<file path="config.mk">
export PLATFORM = ihp-sg13g2
export DESIGN_NAME = second_largest
export DESIGN_NICKNAME = d
export VERILOG_FILES = /design/src/rtl/second_largest_pkg.sv /design/src/rtl/second_largest_rank_update.sv /design/src/rtl/second_largest.sv
export SDC_FILE = /design/constraint.sdc
export NUM_CORES = 1
export LEC_CHECK = 0
export BUFFER_PORTS_ARGS = -buffer_cell sg13g2_buf_2
export CORE_MARGIN = 18
export CORE_UTILIZATION = 60
export CTS_CLUSTER_SIZE = 7
export DETAILED_ROUTE_END_ITERATION = 16
export PLACE_DENSITY = 0.83
export SYNTH_ARGS = -nofsm -noshare
export SYNTH_HDL_FRONTEND = slang
export SYNTH_SLANG_ARGS = --single-unit
</file>
<file path="constraint.sdc">
create_clock -name clk -period 4.1 [get_ports clk]
set_input_delay 0.615 -clock clk [delete_from_list [all_inputs] [get_ports clk]]
set_output_delay 0.615 -clock clk [all_outputs]
set_load 0.01 [all_outputs]
</file>
<file path="src/rtl/second_largest_pkg.sv">
// -----------------------------------------------------------------------------
// second_largest_pkg
// Shared constants and types for the second_largest block.
//   DATA_WIDTH_DEFAULT : default sample width (unsigned)
//   rank_pair_t        : packed {max, sec} rank pair at the default width
// -----------------------------------------------------------------------------
package second_largest_pkg;

  localparam int DATA_WIDTH_DEFAULT = 32;

  // Running ranking of the stream: largest sample and runner-up.
  typedef struct packed {
    logic [DATA_WIDTH_DEFAULT-1:0] max;
    logic [DATA_WIDTH_DEFAULT-1:0] sec;
  } rank_pair_t;

endpackage : second_largest_pkg

</file>
<file path="src/rtl/second_largest_rank_update.sv">
// -----------------------------------------------------------------------------
// second_largest_rank_update
// Purely combinational next-state logic for the {max, sec} ranking.
// Ports:
//   din      in  DATA_WIDTH  incoming unsigned sample
//   max_i    in  DATA_WIDTH  current largest sample
//   sec_i    in  DATA_WIDTH  current second-largest sample
//   max_o    out DATA_WIDTH  next largest sample
//   sec_o    out DATA_WIDTH  next second-largest sample
// -----------------------------------------------------------------------------
module second_largest_rank_update
  import second_largest_pkg::*;
#(
  parameter int DATA_WIDTH = DATA_WIDTH_DEFAULT
) (
  input  logic [DATA_WIDTH-1:0] din,
  input  logic [DATA_WIDTH-1:0] max_i,
  input  logic [DATA_WIDTH-1:0] sec_i,
  output logic [DATA_WIDTH-1:0] max_o,
  output logic [DATA_WIDTH-1:0] sec_o
);

  always_comb begin
    // NOTE: defaults first so every path assigns both outputs; no latches.
    max_o = max_i;
    sec_o = sec_i;
    // ">=" (not ">") so a repeat of the maximum is ranked as a distinct
    // sample and pushes the old maximum down into the runner-up slot.
    if (din >= max_i) begin
      sec_o = max_i;
      max_o = din;
    end else if (din > sec_i) begin
      sec_o = din;
    end
  end

endmodule : second_largest_rank_update

</file>
<file path="src/rtl/second_largest.sv">
// -----------------------------------------------------------------------------
// second_largest
// Tracks the second-largest unsigned sample seen since the last reset.
// One sample is accepted on every rising clk edge while resetn is high;
// dout is registered (one-cycle latency, no combinational path from din).
// Ports:
//   clk        in   1           clock, rising edge
//   resetn     in   1           synchronous active-low reset
//   din        in   DATA_WIDTH  unsigned sample
//   dout       out  DATA_WIDTH  second-largest accepted sample (0 until two)
//   dout_valid out  1           only with SECOND_LARGEST_VALID_EN: high once
//                               at least two samples have been accepted
// Configuration macro: SECOND_LARGEST_VALID_EN (adds sample counter and
// dout_valid; dout behaviour is identical in both builds).
// -----------------------------------------------------------------------------
module second_largest
  import second_largest_pkg::*;
#(
  parameter int DATA_WIDTH = DATA_WIDTH_DEFAULT
) (
  input  logic                  clk,
  input  logic                  resetn,
  input  logic [DATA_WIDTH-1:0] din,
  output logic [DATA_WIDTH-1:0] dout
`ifdef SECOND_LARGEST_VALID_EN
  ,
  output logic                  dout_valid
`endif
);

  logic [DATA_WIDTH-1:0] max_q, max_d;
  logic [DATA_WIDTH-1:0] sec_q, sec_d;

  second_largest_rank_update #(
    .DATA_WIDTH (DATA_WIDTH)
  ) u_rank_update (
    .din   (din),
    .max_i (max_q),
    .sec_i (sec_q),
    .max_o (max_d),
    .sec_o (sec_d)
  );

  // NOTE: reset is synchronous here: it is only seen at a rising clk edge,
  // and din is ignored on that edge.
  always_ff @(posedge clk) begin
    if (!resetn) begin
      // NOTE: non-blocking assignments for all state so every flop samples
      // the pre-edge values regardless of statement order.
      max_q <= '0;
      sec_q <= '0;
    end else begin
      max_q <= max_d;
      sec_q <= sec_d;
    end
  end

  assign dout = sec_q;

`ifdef SECOND_LARGEST_VALID_EN
  // Saturating count of accepted samples; only "at least two" matters.
  logic [1:0] cnt_q, cnt_d;

  always_comb begin
    cnt_d = cnt_q;
    if (cnt_q != 2'd3) begin
      cnt_d = cnt_q + 2'd1;
    end
  end

  always_ff @(posedge clk) begin
    if (!resetn) begin
      cnt_q <= 2'd0;
    end else begin
      cnt_q <= cnt_d;
    end
  end

  // cnt_q >= 2 exactly when bit 1 is set.
  assign dout_valid = cnt_q[1];
`endif

endmodule : second_largest

</file>
==> results of run 1 <==
[synth_stat cells (all sizes together)]
cell / count
and3: 3
xor2: 15
nor2: 72
or3: 3
nor2b: 26
a21o: 3
buf: 40
inv: 70
dfrbpq: 64
a21oi: 21
or2: 2
nand2: 14
nand4: 9
nand2b: 37
a221oi: 42
mux2: 56
xnor2: 15
nand3: 8
and2: 31
nor3: 14
tiehi: 1
nor4: 7
a22oi: 9
o21ai: 30
nand3b: 2
[sequential cells by signal, summed over array words and instances (netlist names)]
name / count
dout: 32
max_q: 32
[layer usage]
metal | GRT usage [%] | vias up
Metal1 | - | 2276
Metal2 | 27.9 | 2016
Metal3 | 14.2 | 178
Metal4 | 0.149 | 0
Metal5 | 0 | -
[power by group through the flow]
| stage | combinational, uW | clock [uW] | sequential (uW) |
|---|---|---|---|
| 2_1_floorplan | 297 | 0 | 985 |
| 3_3_place_gp | 363 | 0 | 988 |
| 3_5_place_dp | 379 | 0 | 991 |
| 4_1_cts | 382 | 474 | 984 |
| 5_1_grt | 425 | 502 | 992 |
| 6_report | 384 | 470 | 983 |
[logic make-up (layout without fill, tap and decap cells)]
logic type | after synthesis | in the layout
XOR/XNOR | 30 | 30
AND/OR/NAND/NOR | 228 | 228
buffers and inverters | 110 | 186
other | 1 | 64
AO/OA/AOI/OAI | 105 | 105
multiplexers | 56 | 56
flip-flops | 64 | 64
[per-stage QoR]
step	hold WS (ps)	setup slack [ps]	power [uW]	util (%)
finish	335	1370	1840	70.0
global route	359	1230	1920	70.0
CTS	331	1430	1840	70.0
detailed placement	327	1100	1370	67.3
global placement	328	1190	1350	67.3
floorplan	314	2020	1280	-
[path summary, 6_finish.rpt]
path,startpoint,endpoint,depth (start not counted)
max,din[18],dout[23],11
min,max_q[6],dout[6],2
min reg2reg,max_q[6],dout[6],2
max reg2reg,dout[17],dout[23],11
[tightest hold or removal path, stage by stage (launching register included)]
cell	delay, ps
sg13g2_dfrbpq_1	180
sg13g2_nor2_1	60
sg13g2_a221oi_1	60
[layout make-up]
cell class / instances / area (sq um) / area share (%)
multi-input combinational: 419 / 4670 / 47.2
sequential: 64 / 3140 / 31.7
timing repair buffer: 99 / 836 / 8.46
tie: 64 / 464 / 4.70
clock buffer: 17 / 392 / 3.96
inverter: 70 / 388 / 3.93
[cell usage in the layout, fill, tap and decap left out, drive strengths merged, types with 9 or more instances in the layout]
cell type	instances
a21oi	21
inv	70
nor3	14
dfrbpq	64
nand2	14
xor2	15
and2	31
nor2	72
nand2b	37
nand4	9
tiehi	64
xnor2	15
mux2	56
a221oi	42
buf	116
nor2b	26
o21ai	30
a22oi	9
==> metrics.log, run 1 <==
[metrics] relative contribution of the clock network to total power: 25.6%
[metrics] post-detailed-route count of antenna-violating nets: 0
[metrics] number of antenna cells inserted: 0
[metrics] combinational share of power: 20.9%
[metrics] clock buffers created by TritonCTS: 17
[metrics] Placed Cells: 716
[metrics] Req. time, crit path: 4280 ps
[metrics] total number of clock tree sinks: 64
[metrics] number of H-tree levels: 4
[metrics] Die X: 157 um
[metrics] Hold Violations, Final: 0
[metrics] main combinational cell family by area after synthesis: simple AND/OR/NAND/NOR gates
[metrics] Net Sw Power: 426 uW
[metrics] Tcrit/Tclk final: 66.6%
[metrics] synth warn: 1
[metrics] Crit path arrival time: 2910 ps
[metrics] Setup Skew: 3.41 ps
[metrics] count of unresolved DRC violations after routing: 0
[metrics] unrepaired setup endpoints after global routing: no
[metrics] I/O Pins: 66
[metrics] Iteration-0 DRC Markers: 337
[metrics] parity-gate share of the synthesized area counting xor and xnor cells: 4.97%
[metrics] count of unique library cells instantiated by Yosys: 36
[metrics] number of buffers inserted by port buffering: 65
[metrics] area of the mapped netlist: 8750 sq um
[metrics] worst slew margin relative to its limit: 77.1%
[metrics] post-CTS setup-driven buffer insertion count: 0
[metrics] total global-route track usage: 10.2%
[metrics] post-CTS resize count: 0
[metrics] crit start category: input pin
[metrics] area of the die: 24600 sq um
[metrics] via count of the first global-routing pass: 4434
[metrics] number of max-slew violations in the final report: 0
[metrics] Clock Tree Root: sg13g2_buf_4
[metrics] multiplexer share of the synthesized area: 11.6%
[metrics] post-synth top area share: 35.8%
[metrics] detailed-route wire length: 17700 um
[metrics] largest delay contributor family on the critical path: simple AND/OR/NAND/NOR gates
[metrics] proportion of synthesized chip area in sequential cells: 35.8%
[metrics] instance area at placement: 9490 sq um
[metrics] CP Max Fanout: 8
[metrics] Post-Syn Instances: 594
[metrics] compound-cell area share of the yosys netlist: 13.9%
[metrics] total via count after detailed routing: 4470
[metrics] vias per std cell: 6.10
[metrics] antenna violations before repair: 0
[metrics] number of search-and-repair iterations in the first detailed-routing pass: 5
[metrics] CTS hold repair buffers: 0
[metrics] number of buffers on the longest clock path: 2
[metrics] critical path start-end classification: input pin to flop
[metrics] GPL Wtd Cong: 0.484
[metrics] Critical Path Sink Type: flop
[metrics] flop-to-flop setup slack: 1460 ps
[metrics] wire length on Metal2: 9650 um
[metrics] synthesized area per cell: 14.7 sq um
[metrics] cell type with the highest aggregate area in the netlist: sg13g2_dfrbpq_1
[metrics] Max Cap Viol: 0
[metrics] HPWL after DPL: 14000 um
[metrics] cell type of the slowest stage on the worst timing path: sg13g2_a221oi_1
[metrics] average wire per standard cell: 24.1 um
[metrics] design internal power: 1410 uW
[metrics] slew at the pin closest to its max-slew limit: 573 ps
[metrics] fraction of final layout cells with drive strength greater than 1: 12.7%
[metrics] highest metal layer with signal wires: Metal4
[metrics] initial core utilization: 62.0%
[metrics] highest achievable clock rate: 366 MHz
[metrics] Final Instance Area: 9890 sq um
[metrics] status: finished, violations left
[metrics] Detail Route Metal4 WL: 850 um
[metrics] clock edge transition at the registers on the reported setup and hold paths: 30 ps
[metrics] routed length on Metal3: 7170 um
[metrics] inserted tap cell count: 0
[metrics] switching share of power: 23.2%
[metrics] clock period minus final worst setup slack: 2730 ps
[metrics] total number of nets in the final design: 769
[metrics] pins over their fanout limit: 1
[metrics] floorplan core area: 14100 sq um
[metrics] Die Span Y: 157 um
[metrics] peak ir drop on the vdd network: 2.89 mV
[metrics] Leak Pwr: 0.315 uW
[metrics] first-pass GRT wire length: 28800 um
[metrics] Rows: 31
[metrics] largest incremental delay on the critical path: 490 ps
[metrics] ratio of total power to cell area: 186 nW/um^2
[metrics] basic-gate share of the synthesized area counting and, or, nand and nor cells: 22.9%
[metrics] final instance count without filler cells: 733
[metrics] Synth area leaders: sg13g2_dfrbpq_1, sg13g2_mux2_1, sg13g2_a221oi_1
[metrics] TritonCTS clock tree: built
[metrics] area overhead of the layout relative to synthesis: 12.9%
[metrics] violated checks: fanout limit
[metrics] fraction of power consumed by sequential logic: 53.5%
[metrics] buffering stage count on the worst path with inverters included: 3
[metrics] final setup fails: 0
[metrics] # fillers: 711
[metrics] classification of the worst-slack hold path: flop to flop
[metrics] number of storage elements in the synthesis netlist: 64
[metrics] maximum number of pins on one net before global-route repair: 17
[metrics] Congestion Overflow GR: 0
[metrics] Worst-Skew Late Latency: 330 ps
[metrics] sum of negative setup slack: 0 ps
[metrics] cell-by-cell listing of the critical path: buf_2, xnor2_1, nand4_1, nor3_2, o21ai_1, a221oi_1, nor2_2, buf_1, buf_1, mux2_1, a221oi_1
Note: power is estimated with default switching activity, not from simulation.
==> run 2: changes to the inputs <==
Settings changed: ABC_AREA set to 1, CORE_UTILIZATION 60 to 54, PLACE_DENSITY 0.83 to 0.79.
Clock period 4.1 ns to 2.4 ns, I/O delays scaled along.
==> run 2 against run 1 <==
  * Final cell count grew 13%
  * Worst setup slack got worse by 840 ps
  * Synthesized area fell by 1.8%
  * Global-route usage decreased by 0.76 points
  * Critical endpoint is now dout[17]
  * Sequential power is 71% higher
  * Via count rose by 12%
  * Core utilization down 7.4 points
  * The run still ends with fanout limit unresolved
  * Critical path depth rose by 1
  * Routed wire length rose by 0.16%
  * Critical path type is now flop to flop
  * Non-clock buffer count grew 25
==> metrics.log, run 2 <==
[metrics] classification of the worst-slack hold path: input pin to flop (was flop to flop)
[metrics] status: finished, violations left (unchanged)
[metrics] Final Instance Area: 9820 sq um (was 9890 sq um)
[metrics] total number of nets in the final design: 863 (was 769)
[metrics] crit start category: flop (was input pin)
[metrics] detailed-route wire length: 17700 um (about the same)
[metrics] Die Span Y: 162 um (was 157 um)
[metrics] register area: 3140 sq um (unchanged)
[metrics] post-layout util: 62.6% (was 70.0%)
[metrics] pins over their fanout limit: 1 (unchanged)
[metrics] count of unique library cells instantiated by Yosys: 33 (was 36)
[metrics] Congestion Overflow GR: 0 (unchanged)
[metrics] Synth area leaders: sg13g2_dfrbpq_1, sg13g2_nand2_1, sg13g2_nand3_1 (was sg13g2_dfrbpq_1, sg13g2_mux2_1, sg13g2_a221oi_1)
[metrics] post-CTS setup-driven buffer insertion count: 0 (unchanged)
[metrics] total number of clock tree sinks: 64 (unchanged)
[metrics] Critical Path Sink Type: flop (unchanged)
[metrics] # fillers: 882 (was 711)
[metrics] Multi-input gate area: 4280 sq um (was 4670 sq um)
[metrics] Detail Route Metal4 WL: 1140 um (was 850 um)
[metrics] peak ir drop on the vdd network: 5.48 mV (was 2.89 mV)
[metrics] area of the mapped netlist: 8590 sq um (was 8750 sq um)
[metrics] most frequent cell after synthesis: sg13g2_nand2_1 (was sg13g2_nor2_1)
[metrics] critical path start-end classification: flop to flop (was input pin to flop)
[metrics] routed length on Metal3: 7470 um (was 7170 um)
[metrics] sum of negative setup slack: 0 ps (unchanged)
[metrics] Post-Syn Instances: 664 (was 594)
[metrics] slew at the pin closest to its max-slew limit: 262 ps (was 573 ps)
[metrics] Worst-Skew Late Latency: 340 ps (was 330 ps)
[metrics] inserted tap cell count: 0 (unchanged)
[metrics] Rows: 33 (was 31)
[metrics] Top FF cell, synth: sg13g2_dfrbpq_1 (unchanged)
[metrics] TritonCTS clock tree: built (unchanged)
[metrics] via count of the first global-routing pass: 4868 (was 4434)
[metrics] most frequent standard cell in the layout excluding fill and tap cells: sg13g2_nand2_1 (was sg13g2_nor2_1)
[metrics] post-synth top area share: 36.5% (was 35.8%)
[metrics] Clock Tree Root: sg13g2_buf_4 (unchanged)
[metrics] total global-route track usage: 9.40% (was 10.2%)
[metrics] Hold Violations, Final: 0 (unchanged)
[metrics] Die X: 162 um (was 157 um)
[metrics] maximum number of pins on one net before global-route repair: 17 (unchanged)
[metrics] Crit path arrival time: 2080 ps (was 2910 ps)
[metrics] leading post-synthesis cells by instance count: sg13g2_nand2_1, sg13g2_inv_1, sg13g2_nand3_1 (was sg13g2_nor2_1, sg13g2_inv_1, sg13g2_dfrbpq_1)
[metrics] GPL Wtd Cong: 0.488 (was 0.484)
[metrics] clock period minus final worst setup slack: 1870 ps
[metrics] final setup fails: 0 (unchanged)
[metrics] ratio of total power to cell area: 322 nW/um^2 (was 186 nW/um^2)
[metrics] number of buffers inserted by port buffering: 65 (unchanged)
[metrics] highest achievable clock rate: 534 MHz
[metrics] synth warn: 1 (unchanged)
[metrics] top library cells by usage in the layout, fill and taps aside: sg13g2_nand2_1, sg13g2_inv_1, sg13g2_nand3_1, sg13g2_buf_2 (was sg13g2_nor2_1, sg13g2_inv_1, sg13g2_buf_2, sg13g2_dfrbpq_1, sg13g2_tiehi)
[metrics] average wire per standard cell: 21.4 um (was 24.1 um)
[metrics] violated checks: fanout limit (unchanged)
[metrics] number of H-tree levels: 4 (unchanged)
[metrics] WHS: 218 ps (was 335 ps)
[metrics] worst slew margin relative to its limit: 89.6% (was 77.1%)
[metrics] cell type with the highest aggregate area in the netlist: sg13g2_dfrbpq_1 (unchanged)
[metrics] Setup Skew: 2.87 ps (was 3.41 ps)
[metrics] initial core utilization: 54.8% (was 62.0%)
[metrics] wire length on Metal2: 9090 um (was 9650 um)
[metrics] Req. time, crit path: 2610 ps (was 4280 ps)
[metrics] Iteration-0 DRC Markers: 359 (was 337)
[metrics] post-CTS resize count: 0 (unchanged)
[metrics] vias per std cell: 6.06 (was 6.10)
[metrics] post-detailed-route count of antenna-violating nets: 0 (unchanged)
[metrics] unrepaired setup endpoints after global routing: no (unchanged)
[metrics] proportion of synthesized chip area in sequential cells: 36.5% (was 35.8%)
[metrics] total via count after detailed routing: 5010 (was 4470)
[metrics] number of max-slew violations in the final report: 0 (unchanged)
[metrics] count of unresolved DRC violations after routing: 0 (unchanged)
[metrics] CTS hold repair buffers: 0 (unchanged)
[metrics] synthesized area per cell: 12.9 sq um (was 14.7 sq um)
[metrics] clock edge transition at the registers on the reported setup and hold paths: 30 ps (about the same)
[metrics] area overhead of the layout relative to synthesis: 14.2% (was 12.9%)
[metrics] number of search-and-repair iterations in the first detailed-routing pass: 5 (unchanged)
[metrics] clock buffers created by TritonCTS: 17 (unchanged)
[metrics] fraction of final layout cells with drive strength greater than 1: 16.3% (was 12.7%)
[metrics] CP Max Fanout: 5 (was 8)
[metrics] first-pass GRT wire length: 29100 um (was 28800 um)
[metrics] Max Cap Viol: 0 (unchanged)
[metrics] Tcrit/Tclk final: 78.0%
[metrics] area of the die: 26300 sq um (was 24600 sq um)
[metrics] HPWL after DPL: 14300 um (was 14000 um)
[metrics] number of storage elements in the synthesis netlist: 64 (unchanged)
[metrics] number of antenna cells inserted: 0 (unchanged)
[metrics] Leak Pwr: 0.408 uW (was 0.315 uW)
[metrics] instance area at placement: 9430 sq um (was 9490 sq um)
[metrics] antenna violations before repair: 0 (unchanged)
[metrics] I/O Pins: 66 (unchanged)
[metrics] floorplan core area: 15700 sq um (was 14100 sq um)
[metrics] number of buffers on the longest clock path: 2 (unchanged)
## run 2: layout make-up
type | count | area share, %
multi-input cells | 467 | 43.6
clock buffers | 17 | 3.99
repair buffers | 124 | 10.4
flip-flops and latches | 64 | 31.9
inverters | 91 | 5.40
tie cells | 64 | 4.73
## run 2: per-stage QoR
stage,cells,total power [uW],setup WS (ps)
finish,827,3160,527
global route,827,3320,277
global placement,810,2330,367
detailed placement,810,2350,285
floorplan,727,2200,817
CTS,827,3170,493
## run 2: logic make-up (layout without fill, tap and decap cells)
group | after synthesis | count (layout) | share of synthesized area [%]
AOI/OAI and AO/OA | 150 | 150 | 18.2
and+or+nand+nor | 315 | 315 | 31.2
other | 1 | 64 | 0.0844
xor gates and xnor gates | 2 | 2 | 0.338
buffers and inverters | 132 | 232 | 13.7
DFF | 64 | 64 | 36.5
## run 2: power by group
group / internal [uW] / switching, uW
combinational: 246 / 418
sequential: 1610 / 75.1
clock: 502 / 312
total: 2360 / 805
## run 2: routing by layer
metal | global-route usage, % | vias to the layer above | part of all wire, %
Metal5 | 0 | - | 0
Metal4 | 0.104 | 0 | 6.5
Metal3 | 14.0 | 221 | 42
Metal2 | 24.7 | 2246 | 51
Metal1 | - | 2543 | -
## run 2: final timing paths
kind	to	startpoint	cells after the start	slack, ps
setup / recovery	dout[17]	dout[29]	12	530
hold / removal	max_q[1]	din[1]	3	220
setup reg to reg	dout[17]	dout[29]	12	530
hold reg to reg	max_q[31]	max_q[31]	2	330
## run 2: worst max-delay path, cell delays in order (launching register included)
cell	delay, ps
sg13g2_dfrbpq_1	220
sg13g2_inv_1	50
sg13g2_a22oi_1	100
sg13g2_nand2_1	90
sg13g2_nor3_2	110
sg13g2_nand3_1	170
sg13g2_nor2_2	90
sg13g2_nand4_1	240
sg13g2_nand2_2	120
sg13g2_buf_1	150
sg13g2_buf_1	150
sg13g2_nand4_1	160
sg13g2_a21oi_1	100
==> run 3: changes to the inputs <==
Settings changed: ABC_AREA 1 to 0, CORE_UTILIZATION 54 to 60, PLACE_DENSITY 0.79 to 0.83.
Clock period 2.4 ns to 1.9 ns, I/O delays scaled along.
==> run 3 against run 2 <==
  * The flow still finishes with violations (fanout limit)
  * Design area grew 8.0%
  * Via count decreased by 6.8%
  * Die area is 6.5% lower
  * Final cell count shrank 4.5%
  * Clock skew rose by 1.5 ps
  * Sequential power up 26%
  * Hold slack lost 13 ps
  * Critical endpoint is now dout[14]
  * Highest routed layer unchanged
==> metrics.log, run 3 (synthesized netlist as in run 1, its figures left out) <==
[metrics] status: finished, violations left (unchanged)
[metrics] violated checks: fanout limit (unchanged)
[metrics] post-layout util: 75.1% (was 62.6%)
[metrics] Tcrit/Tclk final: 100% (was 78.0%)
[metrics] Clock Tree Root: sg13g2_buf_4 (unchanged)
[metrics] total number of nets in the final design: 826 (was 863)
[metrics] total via count after detailed routing: 4669 (was 5010)
[metrics] top library cells by usage in the layout, fill and taps aside: sg13g2_buf_2, sg13g2_nor2_1, sg13g2_inv_1, sg13g2_tiehi, sg13g2_dfrbpq_1 (was sg13g2_nand2_1, sg13g2_inv_1, sg13g2_nand3_1, sg13g2_buf_2)
[metrics] TritonCTS clock tree: built (unchanged)
[metrics] GPL Wtd Cong: 0.484 (was 0.488)
[metrics] vias per std cell: 5.91 (was 6.06)
[metrics] peak ir drop on the vdd network: 6.39 mV (was 5.48 mV)
[metrics] floorplan core area: 14100 sq um (was 15700 sq um)
[metrics] Congestion Overflow GR: 0 (unchanged)
[metrics] Worst-Skew Late Latency: 330 ps (was 340 ps)
[metrics] Max Cap Viol: 0 (unchanged)
[metrics] clock period minus final worst setup slack: 1900 ps (was 1870 ps)
[metrics] Setup Skew: 4.40 ps (was 2.87 ps)
[metrics] critical path start-end classification: flop to flop (unchanged)
[metrics] Die X: 157 um (was 162 um)
[metrics] number of buffers inserted by port buffering: 65 (unchanged)
[metrics] instance area at placement: 10000 sq um (was 9430 sq um)
[metrics] Final Instance Area: 10600 sq um (was 9820 sq um)
[metrics] area of the die: 24600 sq um (was 26300 sq um)
[metrics] number of antenna cells inserted: 0 (unchanged)
[metrics] detailed-route wire length: 18400 um (was 17700 um)
[metrics] Leak Pwr: 0.289 uW (was 0.408 uW)
[metrics] number of H-tree levels: 4 (unchanged)
[metrics] Crit path arrival time: 2070 ps (was 2080 ps)
[metrics] worst slew margin relative to its limit: 90.4% (was 89.6%)
[metrics] total number of clock tree sinks: 64 (unchanged)
[metrics] count of unresolved DRC violations after routing: 0 (unchanged)
[metrics] number of search-and-repair iterations in the first detailed-routing pass: 4 (was 5)
[metrics] inserted tap cell count: 0 (unchanged)
[metrics] post-detailed-route count of antenna-violating nets: 0 (unchanged)
[metrics] unrepaired setup endpoints after global routing: yes (was no)
[metrics] CTS hold repair buffers: 0 (unchanged)
[metrics] maximum number of pins on one net before global-route repair: 17 (unchanged)
[metrics] initial core utilization: 62.0% (was 54.8%)
[metrics] slew at the pin closest to its max-slew limit: 240 ps (was 262 ps)
[metrics] total global-route track usage: 10.4% (was 9.40%)
[metrics] number of buffers on the longest clock path: 2 (unchanged)
[metrics] clock buffers created by TritonCTS: 17 (unchanged)
[metrics] number of max-slew violations in the final report: 0 (unchanged)
[metrics] Die Span Y: 157 um (was 162 um)
[metrics] via count of the first global-routing pass: 4627 (was 4868)
[metrics] total power: 4100 uW (was 3160 uW)
[metrics] I/O Pins: 66 (unchanged)
[metrics] pins over their fanout limit: 1 (unchanged)
[metrics] Critical Path Sink Type: flop (unchanged)
[metrics] fraction of final layout cells with drive strength greater than 1: 17.0% (was 16.3%)
[metrics] Rows: 31 (was 33)
[metrics] crit start category: flop (unchanged)
[metrics] antenna violations before repair: 0 (unchanged)
[metrics] Req. time, crit path: 2070 ps (was 2610 ps)
[metrics] Placed Cells: 764 (was 810)
[metrics] final setup fails: 0 (unchanged)
[metrics] classification of the worst-slack hold path: input pin to flop (unchanged)
[metrics] most frequent standard cell in the layout excluding fill and tap cells: sg13g2_buf_2 (was sg13g2_nand2_1)
[metrics] final instance count without filler cells: 790 (was 827)
[metrics] Hold Violations, Final: 0 (unchanged)
[metrics] CP Max Fanout: 6 (was 5)
[metrics] HPWL after DPL: 14500 um (was 14300 um)
[metrics] first-pass GRT wire length: 29400 um (was 29100 um)
[metrics] ratio of total power to cell area: 386 nW/um^2 (was 322 nW/um^2)
[metrics] Iteration-0 DRC Markers: 464 (was 359)
[metrics] clock edge transition at the registers on the reported setup and hold paths: 30 ps (about the same)
[metrics] average wire per standard cell: 23.3 um (was 21.4 um)
[metrics] highest achievable clock rate: 526 MHz (was 534 MHz)
[metrics] # fillers: 648 (was 882)
[metrics] area overhead of the layout relative to synthesis: 21.1% (was 14.2%)
==> run 3: layout make-up <==
type / count / area, sq um / share of cell area (%)
inverters: 70 / 388 / 3.66
flip-flops and latches: 64 / 3140 / 29.6
clock buffers: 17 / 392 / 3.70
multi-input cells: 419 / 4710 / 44.4
repair buffers: 156 / 1510 / 14.2
tie cells: 64 / 464 / 4.38
==> run 3: worst paths after layout <==
kind	slack [ps]	endpoint	start	cells after the start
worst min register to register	340	dout[4]	max_q[4]	2
worst min-delay path	200	max_q[31]	din[31]	3
worst max register to register	0.5	dout[14]	dout[10]	11
worst max-delay path	0.5	dout[14]	dout[10]	11
==> run 3: power by group <==
part	switching, uW	internal [uW]	total, uW
combinational	469	499	968
sequential	98.6	2020	2120
clock	374	633	1010
total	942	3150	4100
==> run 3: critical path, stage by stage (launching register included) <==
cell and delay (ps):
sg13g2_dfrbpq_2 190, sg13g2_or2_1 100, sg13g2_a221oi_1 190, sg13g2_nand4_1 170, sg13g2_nor3_2 160, sg13g2_o21ai_1 110
sg13g2_a221oi_1 220, sg13g2_nor2_2 120, sg13g2_buf_8 110, sg13g2_buf_16 80, sg13g2_mux2_1 130, sg13g2_a221oi_1 180
==> run 3: metrics by stage <==
step / setup slack (ps) / hold slack (ps) / TNS (ps)
6_report: 0.543 / 205 / 0
5_1_grt: -130 / 183 / -3280
4_1_cts: -18.1 / 191 / -35.1
3_5_place_dp: -190 / 328 / -3980
3_3_place_gp: -101 / 326 / -1220
2_1_floorplan: 155 / 314 / 0
==> run 3: repair_timing <==
item	CTS	global route
endpoints found under the setup margin	16	62
resized for setup	3	19
pin swaps	7	31
setup buffers	4	7
==> run 3: layer usage <==
metal   global-route usage [%]  wire length (um)
Metal2                    28.2              9940
Metal3                    14.6              7380
Metal4                   0.466              1080
Metal5                       0                 0
